$ cat src/rtl/qspi_prefetch_fill_if.sv
// qspi_prefetch_fill_if
// Burst read port between the prefetch fill engine and the SDRAM controller.
//   rd_avalid  fill engine -> SDRAM : burst start address valid
//   rd_addr    fill engine -> SDRAM : 16-byte aligned burst start address
//   rd_aready  SDRAM -> fill engine : address accepted
//   rd_valid   SDRAM -> fill engine : read data beat valid (no back-pressure)
//   rd_data    SDRAM -> fill engine : read data beat
// The fill engine connects through the master modport, the SDRAM
// controller (or its model) through the slave modport.
interface qspi_prefetch_fill_if #(
  parameter int ADDR_W = 24,
  parameter int DATA_W = 16
);
  logic              rd_avalid;
  logic              rd_aready;
  logic [ADDR_W-1:0] rd_addr;
  logic              rd_valid;
  logic [DATA_W-1:0] rd_data;

  modport master (
    output rd_avalid,
    output rd_addr,
    input  rd_aready,
    input  rd_valid,
    input  rd_data
  );

  modport slave (
    input  rd_avalid,
    input  rd_addr,
    output rd_aready,
    output rd_valid,
    output rd_data
  );
endinterface

$ cat src/rtl/qspi_prefetch_fill.sv
// qspi_prefetch_fill
// Fill engine plus an 8 x DATA_W line buffer feeding the QSPI fast-read
// responder. A prefetch request launches one 8-beat burst read on the SDRAM
// read port; returned beats are written into the line buffer in order.
// Ports:
//   sd_clk, rst        clock, asynchronous active-high reset
//   qspi_rd_req/addr   single-cycle prefetch request and line address
//   qspi_rd_busy       high while a fill is in progress
//   sd                 SDRAM burst read port (master side)
//   ram_ren/raddr      responder buffer read strobe and word index
//   ram_rdata          buffer word, combinational read
//   fill_done          one-cycle pulse at the end of every fill
//   fill_err           sticky timeout flag, cleared by the next accepted request
//   rd_hazard          pulse one cycle after a buffer read while busy
module qspi_prefetch_fill #(
  parameter int ADDR_W  = 24,
  parameter int DATA_W  = 16,
  parameter int TIMEOUT = 255
) (
  input  logic                 sd_clk,
  input  logic                 rst,
  input  logic                 qspi_rd_req,
  input  logic [ADDR_W-1:0]    qspi_rd_addr,
  output logic                 qspi_rd_busy,
  qspi_prefetch_fill_if.master sd,
  input  logic                 ram_ren,
  input  logic [2:0]           ram_raddr,
  output logic [DATA_W-1:0]    ram_rdata,
  output logic                 fill_done,
  output logic                 fill_err,
  output logic                 rd_hazard
);

  typedef enum logic [1:0] {IDLE, ADDR, DATA, DONE} state_t;

  localparam logic [7:0]        TO_LIMIT  = 8'(TIMEOUT);
  localparam logic [ADDR_W-1:0] LINE_MASK = {{(ADDR_W-4){1'b1}}, 4'h0};

  state_t            state;
  state_t            state_next;

  logic [DATA_W-1:0] line_buf [8];
  logic              pending;
  logic [ADDR_W-1:0] pend_addr;
  logic [2:0]        beat_cnt;
  logic [7:0]        to_cnt;

  logic [ADDR_W-1:0] req_aligned;
  logic [ADDR_W-1:0] launch_addr;
  logic [7:0]        to_cnt_inc;
  logic              accept_new;
  logic              relaunch;
  logic              capture_pending;
  logic              addr_hs;
  logic              beat_write;
  logic              timeout_hit;

  // Masking rather than slicing keeps every request address bit in use.
  assign req_aligned = qspi_rd_addr & LINE_MASK;
  assign to_cnt_inc  = to_cnt + 8'd1;

  always_ff @(posedge sd_clk or posedge rst) begin
    if (rst) state <= IDLE;
    else     state <= state_next;
  end

  always_comb begin
    state_next = state;
    case (state)
      IDLE: if (qspi_rd_req) state_next = ADDR;
      ADDR: if (addr_hs) state_next = DATA;
      DATA: begin
        if (beat_write && (beat_cnt == 3'd7)) state_next = DONE;
        else if (timeout_hit)                 state_next = DONE;
      end
      DONE: state_next = relaunch ? ADDR : IDLE;
      default: state_next = IDLE;
    endcase
  end

  // A request arriving in DONE is treated like a pending one and relaunches
  // straight away; it wins over any older pending address (last wins).
  // The timeout fires on the idle cycle that brings the count to TIMEOUT, so
  // fill_done rises TIMEOUT edges after the last accepted beat.
  always_comb begin
    accept_new      = (state == IDLE) && qspi_rd_req;
    relaunch        = (state == DONE) && (pending || qspi_rd_req);
    capture_pending = (state != IDLE) && qspi_rd_req && !relaunch;
    addr_hs         = (state == ADDR) && sd.rd_aready;
    beat_write      = (state == DATA) && sd.rd_valid;
    timeout_hit     = (state == DATA) && !sd.rd_valid && (to_cnt_inc == TO_LIMIT);
    launch_addr     = (relaunch && !qspi_rd_req) ? pend_addr : req_aligned;
  end

  // Status outputs are flops driven from the next state, so each one tracks
  // the current state exactly without a combinational path to the pins.
  always_ff @(posedge sd_clk or posedge rst) begin
    if (rst) begin
      qspi_rd_busy <= 1'b0;
      sd.rd_avalid <= 1'b0;
      sd.rd_addr   <= '0;
      fill_done    <= 1'b0;
      fill_err     <= 1'b0;
      rd_hazard    <= 1'b0;
      pending      <= 1'b0;
      pend_addr    <= '0;
      beat_cnt     <= 3'd0;
      to_cnt       <= 8'd0;
    end else begin
      qspi_rd_busy <= (state_next != IDLE);
      sd.rd_avalid <= (state_next == ADDR);
      fill_done    <= (state_next == DONE);
      rd_hazard    <= ram_ren && qspi_rd_busy;

      if (accept_new || relaunch) begin
        sd.rd_addr <= launch_addr;
        fill_err   <= 1'b0;
      end else if (timeout_hit) begin
        fill_err   <= 1'b1;
      end

      if (relaunch) begin
        pending   <= 1'b0;
      end else if (capture_pending) begin
        pending   <= 1'b1;
        pend_addr <= req_aligned;
      end

      if (addr_hs) begin
        beat_cnt <= 3'd0;
        to_cnt   <= 8'd0;
      end else if (beat_write) begin
        beat_cnt <= beat_cnt + 3'd1;
        to_cnt   <= 8'd0;
      end else if (state == DATA) begin
        to_cnt   <= to_cnt_inc;
      end
    end
  end

  always_ff @(posedge sd_clk or posedge rst) begin
    if (rst) begin
      for (int i = 0; i < 8; i++) line_buf[i] <= '0;
    end else if (beat_write) begin
      line_buf[beat_cnt] <= sd.rd_data;
    end
  end

  // Read-during-write of the same word returns the old value until the edge.
  assign ram_rdata = line_buf[ram_raddr];

endmodule

$ cat src/flat_wrapper.sv
// flat-port wrapper written by rule: the top's interface ports become plain ports
module qspi_prefetch_fill_flat 
#(
  parameter int ADDR_W  = 24,
  parameter int DATA_W  = 16,
  parameter int TIMEOUT = 255
)
  (sd_clk, rst, qspi_rd_req, qspi_rd_addr, qspi_rd_busy, ram_ren, ram_raddr, ram_rdata, fill_done, fill_err, rd_hazard, sd_rd_avalid, sd_rd_addr, sd_rd_aready, sd_rd_valid, sd_rd_data);
  qspi_prefetch_fill_if #(.ADDR_W(ADDR_W), .DATA_W(DATA_W)) sd_i ();
  input  logic sd_clk;
  input  logic rst;
  input  logic qspi_rd_req;
  input  logic [ADDR_W-1:0] qspi_rd_addr;
  output logic qspi_rd_busy;
  input  logic ram_ren;
  input  logic [2:0] ram_raddr;
  output logic [DATA_W-1:0] ram_rdata;
  output logic fill_done;
  output logic fill_err;
  output logic rd_hazard;
  output wire logic [$bits(sd_i.rd_avalid)-1:0] sd_rd_avalid;
  output wire logic [$bits(sd_i.rd_addr)-1:0] sd_rd_addr;
  input wire logic [$bits(sd_i.rd_aready)-1:0] sd_rd_aready;
  input wire logic [$bits(sd_i.rd_valid)-1:0] sd_rd_valid;
  input wire logic [$bits(sd_i.rd_data)-1:0] sd_rd_data;
  assign sd_rd_avalid = sd_i.rd_avalid;
  assign sd_rd_addr = sd_i.rd_addr;
  assign sd_i.rd_aready = sd_rd_aready;
  assign sd_i.rd_valid = sd_rd_valid;
  assign sd_i.rd_data = sd_rd_data;
  qspi_prefetch_fill #(.ADDR_W(ADDR_W), .DATA_W(DATA_W), .TIMEOUT(TIMEOUT)) u_core (.sd_clk(sd_clk), .rst(rst), .qspi_rd_req(qspi_rd_req), .qspi_rd_addr(qspi_rd_addr), .qspi_rd_busy(qspi_rd_busy), .sd(sd_i), .ram_ren(ram_ren), .ram_raddr(ram_raddr), .ram_rdata(ram_rdata), .fill_done(fill_done), .fill_err(fill_err), .rd_hazard(rd_hazard));
endmodule
$ cat config.mk
export PLATFORM = asap7
export DESIGN_NAME = qspi_prefetch_fill_flat
export DESIGN_NICKNAME = d
export VERILOG_FILES = /design/src/rtl/qspi_prefetch_fill_if.sv /design/src/rtl/qspi_prefetch_fill.sv /design/src/flat_wrapper.sv
export SDC_FILE = /design/constraint.sdc
export NUM_CORES = 1
export LEC_CHECK = 0
export BUFFER_PORTS_ARGS = -buffer_cell BUFx2_ASAP7_75t_R
export CAP_MARGIN = 20
export CORE_UTILIZATION = 60
export CORNER = TC
export CTS_BUF_LIST = BUFx4_ASAP7_75t_R BUFx8_ASAP7_75t_R BUFx16f_ASAP7_75t_R
export DETAILED_ROUTE_END_ITERATION = 12
export PLACE_DENSITY_LB_ADDON = 0.2
export SYNTH_ARGS = -nofsm -noshare
export SYNTH_HDL_FRONTEND = slang
export SYNTH_SLANG_ARGS = --single-unit
$ cat constraint.sdc
# times in ps, capacitances in fF
create_clock -name sd_clk -period 650 [get_ports sd_clk]
set_input_delay 97.5 -clock sd_clk [delete_from_list [all_inputs] [get_ports sd_clk]]
set_output_delay 97.5 -clock sd_clk [all_outputs]
set_load 5 [all_outputs]
==> flow_summary.toml, run 1 <==
[status]
run_status = "complete, no violations"

[clocking]
tritoncts.num_buffers = 17
tritoncts_num_sinks = 187
postCtsResizedCells = 0
worst_skew_pair.late_latency_ps = 108
max-clock-path-buffers = 2
tritoncts = "built"
cts.repair_timing.setup_buffer_count = 0
cts_htree_levels = 4
clk_pin_slew_ps = 16
post_cts_hold_buffer_count = 0
clock_root_buffer = "BUFx4_ASAP7_75t_R"

[worst_setup_path]
path_cells = "BUFx2, BUFx6f, INVx1, OA211x2, AO21x1, OA21x2, BUFx2"
end_kind = "primary output"
timing.critical_path.depth = 7
critical_r2r_capture = "u_core.sd.rd_addr[4]"
cp_launch_type = "input pin"
critical_path_buf_inv_count = 4
crit_slowest_cell = "INVx1_ASAP7_75t_R"
r2r-start = "u_core.state[1]"
critPathMaxFanout = 81
crit_path_start = "ram_raddr[0]"
timing.critical_path.slowest_cell_delay_ps = 88
cp.required_ps = 553
worst_path_most_repeated_cell = "BUFx2_ASAP7_75t_R"
path_class = "input pin to primary output"
cpLargestDelayFamily = "buffers and inverters"
regToRegSetupSlack_ps = 231
worst_setup_path_endpoint = "ram_rdata[3]"
cp_data_arrival_time_ps = 411
rr_worst_depth = 6

[global_route]
groute.layer.m4.usage = 0.0241
grt_max_degree = 98
overall_routing_resource_usage = 0.108
grt_util_m2 = 0.254
grt-ovfl-total = 0
vias_in_the_first_global_route = 8606
grt.m3_usage = 0.228
grt_most_used_layer = "M2"
wire_length_of_the_first_global_routing_pass_um = 4250

[cells_and_area]
multi_input_comb_area_um2 = 59.9
fill_cells = 1196
area_delta_synth_final_pct = 15.1
sequential_cell_area_um2 = 70.9
nets = 1249
layout_cell_share_with_drive_strength_beyond_1 = 0.341
num_antenna_cells = 0

[power]
total_leakage_power_nw = 124
peakVddDrop_v = 0.00349
fin_total_pwr_w = 0.00122
power-per-cell-area_nw_per_um2 = 7560
p_comb_frac = 0.315
power.share.clock = 0.287
p_int_w = 0.000803
power_frac_seq = 0.398
switching_share = 0.342
power.switching_w = 0.000417

[timing]
setup_repair_after_global_routing_missed_its_margin = "no"
setup_slack_ps = 141
finClkSkew_ps = 7.44
timing.final.max_slew_violations = 0
max_freq_mhz = 1970
hold_viol_final = 0
period_needed_ps = 509
tightestPinTransition_ps = 236
final.period_utilization = 0.783
setup_viol = 0
maxSlewHeadroom = 0.262
smallest_hold_slack_ps = 8.15
totalNegativeSetupSlack_ps = 0

[route]
ant_nets = 0
drt_iter0_markers = 190
route.vias.total = 9461
post_drt_via_cell_ratio = 7.14
post-route-drc-count = 0
routed_wire_length_per_instance_um = 1.97
drt_first_pass_iters = 3
drt_wl_total_um = 2610

[logic_synthesis]
ys_async_sr_fraction = 1.00
synth.area.top_cells = "DFFASRHQNx1_ASAP7_75t_R, NAND2x1_ASAP7_75t_R, OA21x2_ASAP7_75t_R, OA211x2_ASAP7_75t_R, AO21x1_ASAP7_75t_R"
syn_area_per_cell_um2 = 0.146
synth.cell_area_um2 = 140
post-synth-top-area-fraction = 0.506
synth.ff_latch_count = 187
synth.largest_area_cell = "DFFASRHQNx1_ASAP7_75t_R"
synth-warning-count = 1
synthesis.instances = 959
sequential_fraction_of_the_synthesis_area = 0.506
synth_cell_types = 31
synth-main-ff-cell = "DFFASRHQNx1_ASAP7_75t_R"

[floorplanning]
die_area_um2 = 299
io_pins = 94
die_y_um = 17.3
placementRows = 56
core_region_area_um2 = 230
initial_core_util = 0.609
dieWidth_um = 17.3

[place]
gpl.final_weighted_congestion = 0.548
hpwlAfterDp_um = 1580
buffers_on_ports = 85
place_worst_setup_slack_ps = 143

[min_path]
worst_hold_path_type = "input pin to flop"
hold_path.startpoint = "ram_ren"

[flow_run]
max_cap_viol_count = 0
-- Yosys cell counts (7+ instances only) --
| library cell | n |
|---|---|
| BUFx4f_ASAP7_75t_R | 7 |
| OA211x2_ASAP7_75t_R | 71 |
| OR4x1_ASAP7_75t_R | 9 |
| AO21x1_ASAP7_75t_R | 47 |
| NAND2x1_ASAP7_75t_R | 222 |
| OAI21x1_ASAP7_75t_R | 17 |
| INVx1_ASAP7_75t_R | 87 |
| BUFx3_ASAP7_75t_R | 11 |
| BUFx2_ASAP7_75t_R | 46 |
| OR2x2_ASAP7_75t_R | 24 |
| DFFASRHQNx1_ASAP7_75t_R | 187 |
| OA21x2_ASAP7_75t_R | 173 |
| OR3x1_ASAP7_75t_R | 21 |
-- registers in the layout (all words and copies together), names as in the netlist --
register / cells
u_core.sd.rd_addr: 20
u_core.sd.rd_avalid: 1
u_core.qspi_rd_busy: 1
u_core.fill_done: 1
u_core.pending: 1
u_core.beat_cnt: 3
u_core.state: 2
u_core.rd_hazard: 1
u_core.pend_addr: 20
u_core.fill_err: 1
u_core.to_cnt: 8
u_core.line_buf: 128
-- power groups by stage --
| stage | clock (W) | sequential, W | combinational (W) |
|---|---|---|---|
| final | 0.000350 | 0.000485 | 0.000385 |
| after CTS | 0.000352 | 0.000486 | 0.000385 |
| after global placement | 0 | 0.000492 | 0.000378 |
| after detailed placement | 0 | 0.000493 | 0.000383 |
| after global routing | 0.000364 | 0.000490 | 0.000402 |
| after floorplan | 0 | 0.000484 | 0.000341 |
-- layer usage --
metal | share of wire | routed length, um | vias up
M2 | 0.35 | 927 | 5331
M1 | - | - | 3462
M6 | 0 | 0 | 0
M3 | 0.51 | 1350 | 595
M7 | 0 | 0 | -
M5 | 0.022 | 58 | 0
M4 | 0.11 | 281 | 73
-- how the worst min path moves through the flow --
| stage | to | slack, ps | cells past startpoint |
|---|---|---|---|
| 2_1_floorplan | u_core.fill_err | 56 | 1 |
| 3_3_place_gp | u_core.fill_err | 59 | 1 |
| 5_1_grt | u_core.rd_hazard | 4 | 2 |
| 4_1_cts | u_core.rd_hazard | 6 | 2 |
| 3_5_place_dp | u_core.fill_err | 60 | 1 |
| 6_report | u_core.rd_hazard | 8 | 2 |
-- cell usage in the layout, fill, tap and decap left out, drive strengths merged, types with 2 or more instances in the layout --
cell         n
AND3         6
AOI21        2
INV        102
TIELO        4
DFFASRHQN  187
NAND2      225
NOR2         5
OR2         24
OR3         21
BUF        116
TIEHI      187
CKINVDC      2
OA211       71
AO21        47
AND2         6
OA21       173
XNOR2        3
OAI21       17
OR4          9
-- cells by family (layout without fill, tap and decap cells) --
logic type | after synthesis | in the layout | share of synthesized area
AO/OA/AOI/OAI | 313 | 313 | 0.233
AND/OR/NAND/NOR | 299 | 299 | 0.191
flip-flops | 187 | 187 | 0.506
buffers and inverters | 155 | 220 | 0.0662
XOR/XNOR | 3 | 3 | 0.00354
other | 2 | 191 | 0.000624
-- per-stage QoR --
stage	util	cells	cell area (um2)
after floorplan	-	1148	148
after global placement	0.669	1293	154
after detailed placement	0.669	1293	154
after CTS	0.701	1325	161
after global routing	0.701	1325	161
final	0.701	1325	161
-- layout make-up --
class | count | area share
clock buffer | 18 | 0.0335
clock inverter | 14 | 0.0125
inverter | 90 | 0.0251
multi-input combinational | 615 | 0.371
sequential | 187 | 0.439
tap | 112 | 0.0202
tie | 191 | 0.0518
timing repair buffer | 98 | 0.0465
Note: power is estimated with default switching activity, not from simulation.
==> run 2: changes to the inputs <==
--- a/config.mk
+++ b/config.mk
@@ -7,7 +7,7 @@
 export LEC_CHECK = 0
 export BUFFER_PORTS_ARGS = -buffer_cell BUFx2_ASAP7_75t_R
 export CAP_MARGIN = 20
-export CORE_UTILIZATION = 60
+export CORE_UTILIZATION = 54
 export CORNER = TC
 export CTS_BUF_LIST = BUFx4_ASAP7_75t_R BUFx8_ASAP7_75t_R BUFx16f_ASAP7_75t_R
 export DETAILED_ROUTE_END_ITERATION = 12
==> constraint.sdc (replaced) <==
# times in ps, capacitances in fF
create_clock -name sd_clk -period 430 [get_ports sd_clk]
set_input_delay 64.5 -clock sd_clk [delete_from_list [all_inputs] [get_ports sd_clk]]
set_output_delay 64.5 -clock sd_clk [all_outputs]
set_load 5 [all_outputs]
==> run 2 against run 1 <==
  * Clock skew grew 0.98 ps
  * Power grew 53%
  * Worst hold slack lost 4.4 ps
  * Final area grew 4.0%
  * Core utilization shrank 4.4 points
  * Critical path depth shrank 2
  * Critical endpoint is now ram_rdata[14]
  * Largest cell class unchanged
==> flow_summary.toml, run 2 (synthesis results as in run 1) <==
[status]
run_status = "complete, no violations"

[timing]
finClkSkew_ps = 8.42
tightestPinTransition_ps = 225
hold_viol_final = 0
maxSlewHeadroom = 0.296
totalNegativeSetupSlack_ps = 0
setup_repair_after_global_routing_missed_its_margin = "no"
max_freq_mhz = 2710
timing.final.max_slew_violations = 0
period_needed_ps = 369
final.period_utilization = 0.858
smallest_hold_slack_ps = 3.77
setup_viol = 0

[clocking]
max-clock-path-buffers = 2
cts_htree_levels = 4
tritoncts.num_buffers = 17
postCtsResizedCells = 0
clk_pin_slew_ps = 19
tritoncts_num_sinks = 187
clock_root_buffer = "BUFx4_ASAP7_75t_R"
tritoncts = "built"
worst_skew_pair.late_latency_ps = 109

[cells_and_area]
largest_reg_flops = 128
sequential_cell_area_um2 = 70.9
area_delta_synth_final_pct = 19.7
layout_cell_share_with_drive_strength_beyond_1 = 0.377
postLayoutCellArea_um2 = 168
layout_commonest_cell = "NAND2x1_ASAP7_75t_R"
multi_input_comb_area_um2 = 59.9
nets = 1318
fill_cells = 1337
final_cell_mix = "NAND2x1_ASAP7_75t_R, DFFASRHQNx1_ASAP7_75t_R, TIEHIx1_ASAP7_75t_R"
most_flops_register = "u_core.line_buf"
final_util = 0.657
num_antenna_cells = 0
reg_top3 = "u_core.line_buf: 128 flops, u_core.pend_addr: 20 flops, u_core.sd.rd_addr: 20 flops"

[floorplanning]
io_pins = 94
die_y_um = 18.1
initial_core_util = 0.549
core_region_area_um2 = 255
die_area_um2 = 328
dieWidth_um = 18.1
placementRows = 59

[place]
buffers_on_ports = 85
hpwlAfterDp_um = 1620
dpl-instance-area_um2 = 155
gpl.final_weighted_congestion = 0.529

[route]
routed_wire_length_per_instance_um = 1.91
post_drt_via_cell_ratio = 6.89
route.vias.total = 9651
drt_wl_total_um = 2680
ant_nets = 0
post-route-drc-count = 0
drt_iter0_markers = 193
drt_first_pass_iters = 4

[power]
peakVddDrop_v = 0.00778
total_leakage_power_nw = 130
power-per-cell-area_nw_per_um2 = 11100
fin_total_pwr_w = 0.00186

[global_route]
grt-ovfl-total = 0
grt_max_degree = 95
vias_in_the_first_global_route = 9065
wire_length_of_the_first_global_routing_pass_um = 4350
overall_routing_resource_usage = 0.101

[worst_setup_path]
cp.required_ps = 366
path_class = "flop to primary output"
cp_data_arrival_time_ps = 304
critPathMaxFanout = 2
rr_worst_depth = 6
cp_launch_type = "flop"
end_kind = "primary output"

[min_path]
worst_hold_path.num_cells = 4
worst_hold_path_type = "input pin to flop"

[flow_run]
max_cap_viol_count = 0
==> run 2: changes by cell type in the layout (fill, tap and decap cells not counted) <==
| cell | before | now |
|---|---|---|
| BUFx2_ASAP7_75t_R | 85 | 147 |
| BUFx6f_ASAP7_75t_R | 1 | 6 |
| CKINVDCx5p33_ASAP7_75t_R | 0 | 3 |
| INVx4_ASAP7_75t_R | 3 | 0 |
| INVx5_ASAP7_75t_R | 5 | 2 |
| BUFx3_ASAP7_75t_R | 11 | 13 |
| CKINVDCx8_ASAP7_75t_R | 0 | 2 |
| INVx6_ASAP7_75t_R | 1 | 3 |
| BUFx4_ASAP7_75t_R | 1 | 2 |
| BUFx8_ASAP7_75t_R | 1 | 0 |
| CKINVDCx6p67_ASAP7_75t_R | 2 | 1 |
==> run 2: worst max-delay path: stages (launching register included) <==
cell                     delay, ps
DFFASRHQNx1_ASAP7_75t_R         66
NAND2x1_ASAP7_75t_R             12
OA211x2_ASAP7_75t_R             40
OR3x1_ASAP7_75t_R               31
OA21x2_ASAP7_75t_R              19
BUFx2_ASAP7_75t_R               27
==> run 2: report_power, final <==
group          switching (W)  leakage [nW]  internal, W
registers          0.0000861          36.3     0.000643
clock network       0.000244          10.7     0.000293
logic               0.000311          82.5     0.000287
total               0.000641           130      0.00122
==> run 2: through the flow <==
| step | setup slack, ps | cells |
|---|---|---|
| 2_1_floorplan | 118 | 1148 |
| 3_3_place_gp | 68.9 | 1306 |
| 3_5_place_dp | 69.4 | 1306 |
| 4_1_cts | 59.3 | 1399 |
| 5_1_grt | 50.7 | 1400 |
| 6_report | 61.2 | 1400 |
==> run 2: path summary, 6_finish.rpt <==
path	endpoint	slack (ps)	startpoint
hold reg to reg	u_core.fill_err	59	u_core.fill_err
hold / removal	u_core.beat_cnt[0]	4	sd_rd_aready
min in group asynchronous	u_core.sd.rd_addr[5]	10	rst
setup / recovery	ram_rdata[14]	61	u_core.line_buf[46]
setup reg to reg	u_core.line_buf[84]	74	u_core.state[0]
max in group asynchronous	u_core.line_buf[82]	260	rst
==> run 2: layout make-up <==
type / instances / area share
clock buffer: 18 / 0.0318
tap: 118 / 0.0205
tie: 191 / 0.0498
multi-input combinational: 615 / 0.357
sequential: 187 / 0.422
timing repair buffer: 167 / 0.0770
clock inverter: 14 / 0.0174
inverter: 90 / 0.0242
==> run 2: timing repair <==
action | in CTS | in global routing
setup buffers | 0 | 0
hold endpoints to repair | 181 | 6
hold buffers | 61 | 1
==> run 2: layer usage <==
layer | GRT usage | routed length [um] | vias up
M7 | 0 | 0 | -
M6 | 0 | 0 | 0
M5 | 0.0178 | 52 | 0
M4 | 0.0244 | 247 | 71
M3 | 0.212 | 1360 | 538
M2 | 0.242 | 1010 | 5443
M1 | - | - | 3599
==> run 3: changes to the inputs <==
--- a/config.mk
+++ b/config.mk
@@ -11,7 +11,9 @@
 export CORNER = TC
 export CTS_BUF_LIST = BUFx4_ASAP7_75t_R BUFx8_ASAP7_75t_R BUFx16f_ASAP7_75t_R
 export DETAILED_ROUTE_END_ITERATION = 12
+export GPL_TIMING_DRIVEN = 0
 export PLACE_DENSITY_LB_ADDON = 0.2
+export SLEW_MARGIN = 20
 export SYNTH_ARGS = -nofsm -noshare
 export SYNTH_HDL_FRONTEND = slang
 export SYNTH_SLANG_ARGS = --single-unit
==> run 3 against run 2 <==
  * Non-clock buffer count up 47
  * Cell count up 3.4%
  * Sequential power down 0.8%
  * Critical path depth unchanged
==> flow_summary.toml, run 3 (synthesis results as in run 1) <==
[place]
hpwlAfterDp_um = 2110
dpl-instance-area_um2 = 159
place_worst_setup_slack_ps = 65.0
buffers_on_ports = 84
gpl.final_weighted_congestion = 0.571
placed_cells = 1352

[cells_and_area]
postLayoutCellArea_um2 = 171
final-instance-count-excl-fill = 1447
sequential_cell_area_um2 = 70.9
nets = 1365
fill_cells = 1336
largest_reg_flops = 128
reg_top3 = "u_core.line_buf: 128 flops, u_core.pend_addr: 20 flops, u_core.sd.rd_addr: 20 flops"
multi_input_comb_area_um2 = 59.9
layout_cell_share_with_drive_strength_beyond_1 = 0.399
most_flops_register = "u_core.line_buf"
area_delta_synth_final_pct = 22.2
num_antenna_cells = 0
layout_commonest_cell = "NAND2x1_ASAP7_75t_R"
final_cell_mix = "NAND2x1_ASAP7_75t_R, BUFx2_ASAP7_75t_R, DFFASRHQNx1_ASAP7_75t_R, TIEHIx1_ASAP7_75t_R, OA21x2_ASAP7_75t_R"

[clocking]
max-clock-path-buffers = 2
clock_root_buffer = "BUFx4_ASAP7_75t_R"
worst_skew_pair.late_latency_ps = 110
postCtsResizedCells = 0
tritoncts_num_sinks = 187
tritoncts.num_buffers = 17
post_cts_hold_buffer_count = 61
cts.repair_timing.setup_buffer_count = 0
cts_htree_levels = 4
tritoncts = "built"
clk_pin_slew_ps = 17

[timing]
maxSlewHeadroom = 0.626
timing.final.max_slew_violations = 0
finClkSkew_ps = 7.85
setup_viol = 0
totalNegativeSetupSlack_ps = 0
tightestPinTransition_ps = 120
setup_repair_after_global_routing_missed_its_margin = "no"
period_needed_ps = 370
setup_slack_ps = 59.9
final.period_utilization = 0.861
hold_viol_final = 0
smallest_hold_slack_ps = 2.18
max_freq_mhz = 2700

[route]
ant_nets = 0
routed_wire_length_per_instance_um = 2.04
drt_wl_total_um = 2960
post-route-drc-count = 0
drt_iter0_markers = 241
post_drt_via_cell_ratio = 7.01
drt_first_pass_iters = 4
route.vias.total = 10100

[power]
peakVddDrop_v = 0.00673
power-per-cell-area_nw_per_um2 = 11000
switching_share = 0.341
p_comb_frac = 0.337
total_leakage_power_nw = 135
power.switching_w = 0.000641
power_frac_seq = 0.384
p_int_w = 0.00124
power.share.clock = 0.278

[worst_setup_path]
cp.required_ps = 366
path_class = "flop to primary output"
critPathMaxFanout = 2
cp_launch_type = "flop"
cp_data_arrival_time_ps = 306
end_kind = "primary output"

[floorplanning]
placementRows = 59
core_region_area_um2 = 255
initial_core_util = 0.549
io_pins = 94
die_y_um = 18.1
die_area_um2 = 328
dieWidth_um = 18.1

[global_route]
grt-ovfl-total = 0
wire_length_of_the_first_global_routing_pass_um = 4720
grt_max_degree = 77
vias_in_the_first_global_route = 9430
overall_routing_resource_usage = 0.112

[flow_run]
max_cap_viol_count = 0

[min_path]
worst_hold_path_type = "input pin to flop"

[status]
run_status = "complete, no violations"
[run 3: worst paths after layout]
path	from	end	slack, ps	cells past startpoint
max reg2reg	u_core.beat_cnt[1]	u_core.line_buf[15]	130	6
min in group asynchronous	rst	u_core.sd.rd_addr[12]	18	5
max in group asynchronous	rst	u_core.line_buf[65]	252	7
min	sd_rd_valid	u_core.to_cnt[4]	2	3
min reg2reg	u_core.fill_err	u_core.fill_err	59	1
max	u_core.line_buf[46]	ram_rdata[14]	60	5
[run 3: cell type report]
class,instances,area share
plain buffers,65,0.0308
clock buffers,19,0.0322
clock inverters,13,0.0126
inverters,90,0.0240
multi-input cells,615,0.350
flip-flops and latches,187,0.414
well taps,118,0.0201
tie cells,191,0.0488
repair buffers,149,0.0677
[run 3: through the flow]
step            util  total power [W]
2_1_floorplan      -          0.00124
4_1_cts        0.670          0.00188
5_1_grt        0.670          0.00193
3_3_place_gp   0.619          0.00135
6_report       0.670          0.00188
3_5_place_dp   0.622          0.00135
[run 3: worst max-delay path, cell delays in order (launching register included)]
cell	delay [ps]
DFFASRHQNx1_ASAP7_75t_R	65
NAND2x1_ASAP7_75t_R	12
OA211x2_ASAP7_75t_R	40
OR3x1_ASAP7_75t_R	33
OA21x2_ASAP7_75t_R	20
BUFx2_ASAP7_75t_R	27
[run 3: power groups by stage]
stage | clock, W | combinational [W] | sequential, W
detailed placement | 0 | 0.000621 | 0.000733
finish | 0.000524 | 0.000635 | 0.000723
global placement | 0 | 0.000611 | 0.000736
global route | 0.000543 | 0.000662 | 0.000729
floorplan | 0 | 0.000515 | 0.000728
CTS | 0.000526 | 0.000632 | 0.000723
[run 3: metal layers]
layer / routed length (um) / track usage / up-vias / share of wire
M1: - / - / 3693 / -
M7: 7 / 0.00243 / - / 0.0024
M6: 0 / 0 / 2 / 0
M3: 1480 / 0.227 / 644 / 0.50
M5: 79 / 0.0264 / 2 / 0.027
M2: 1090 / 0.273 / 5697 / 0.37
M4: 307 / 0.0226 / 99 / 0.10
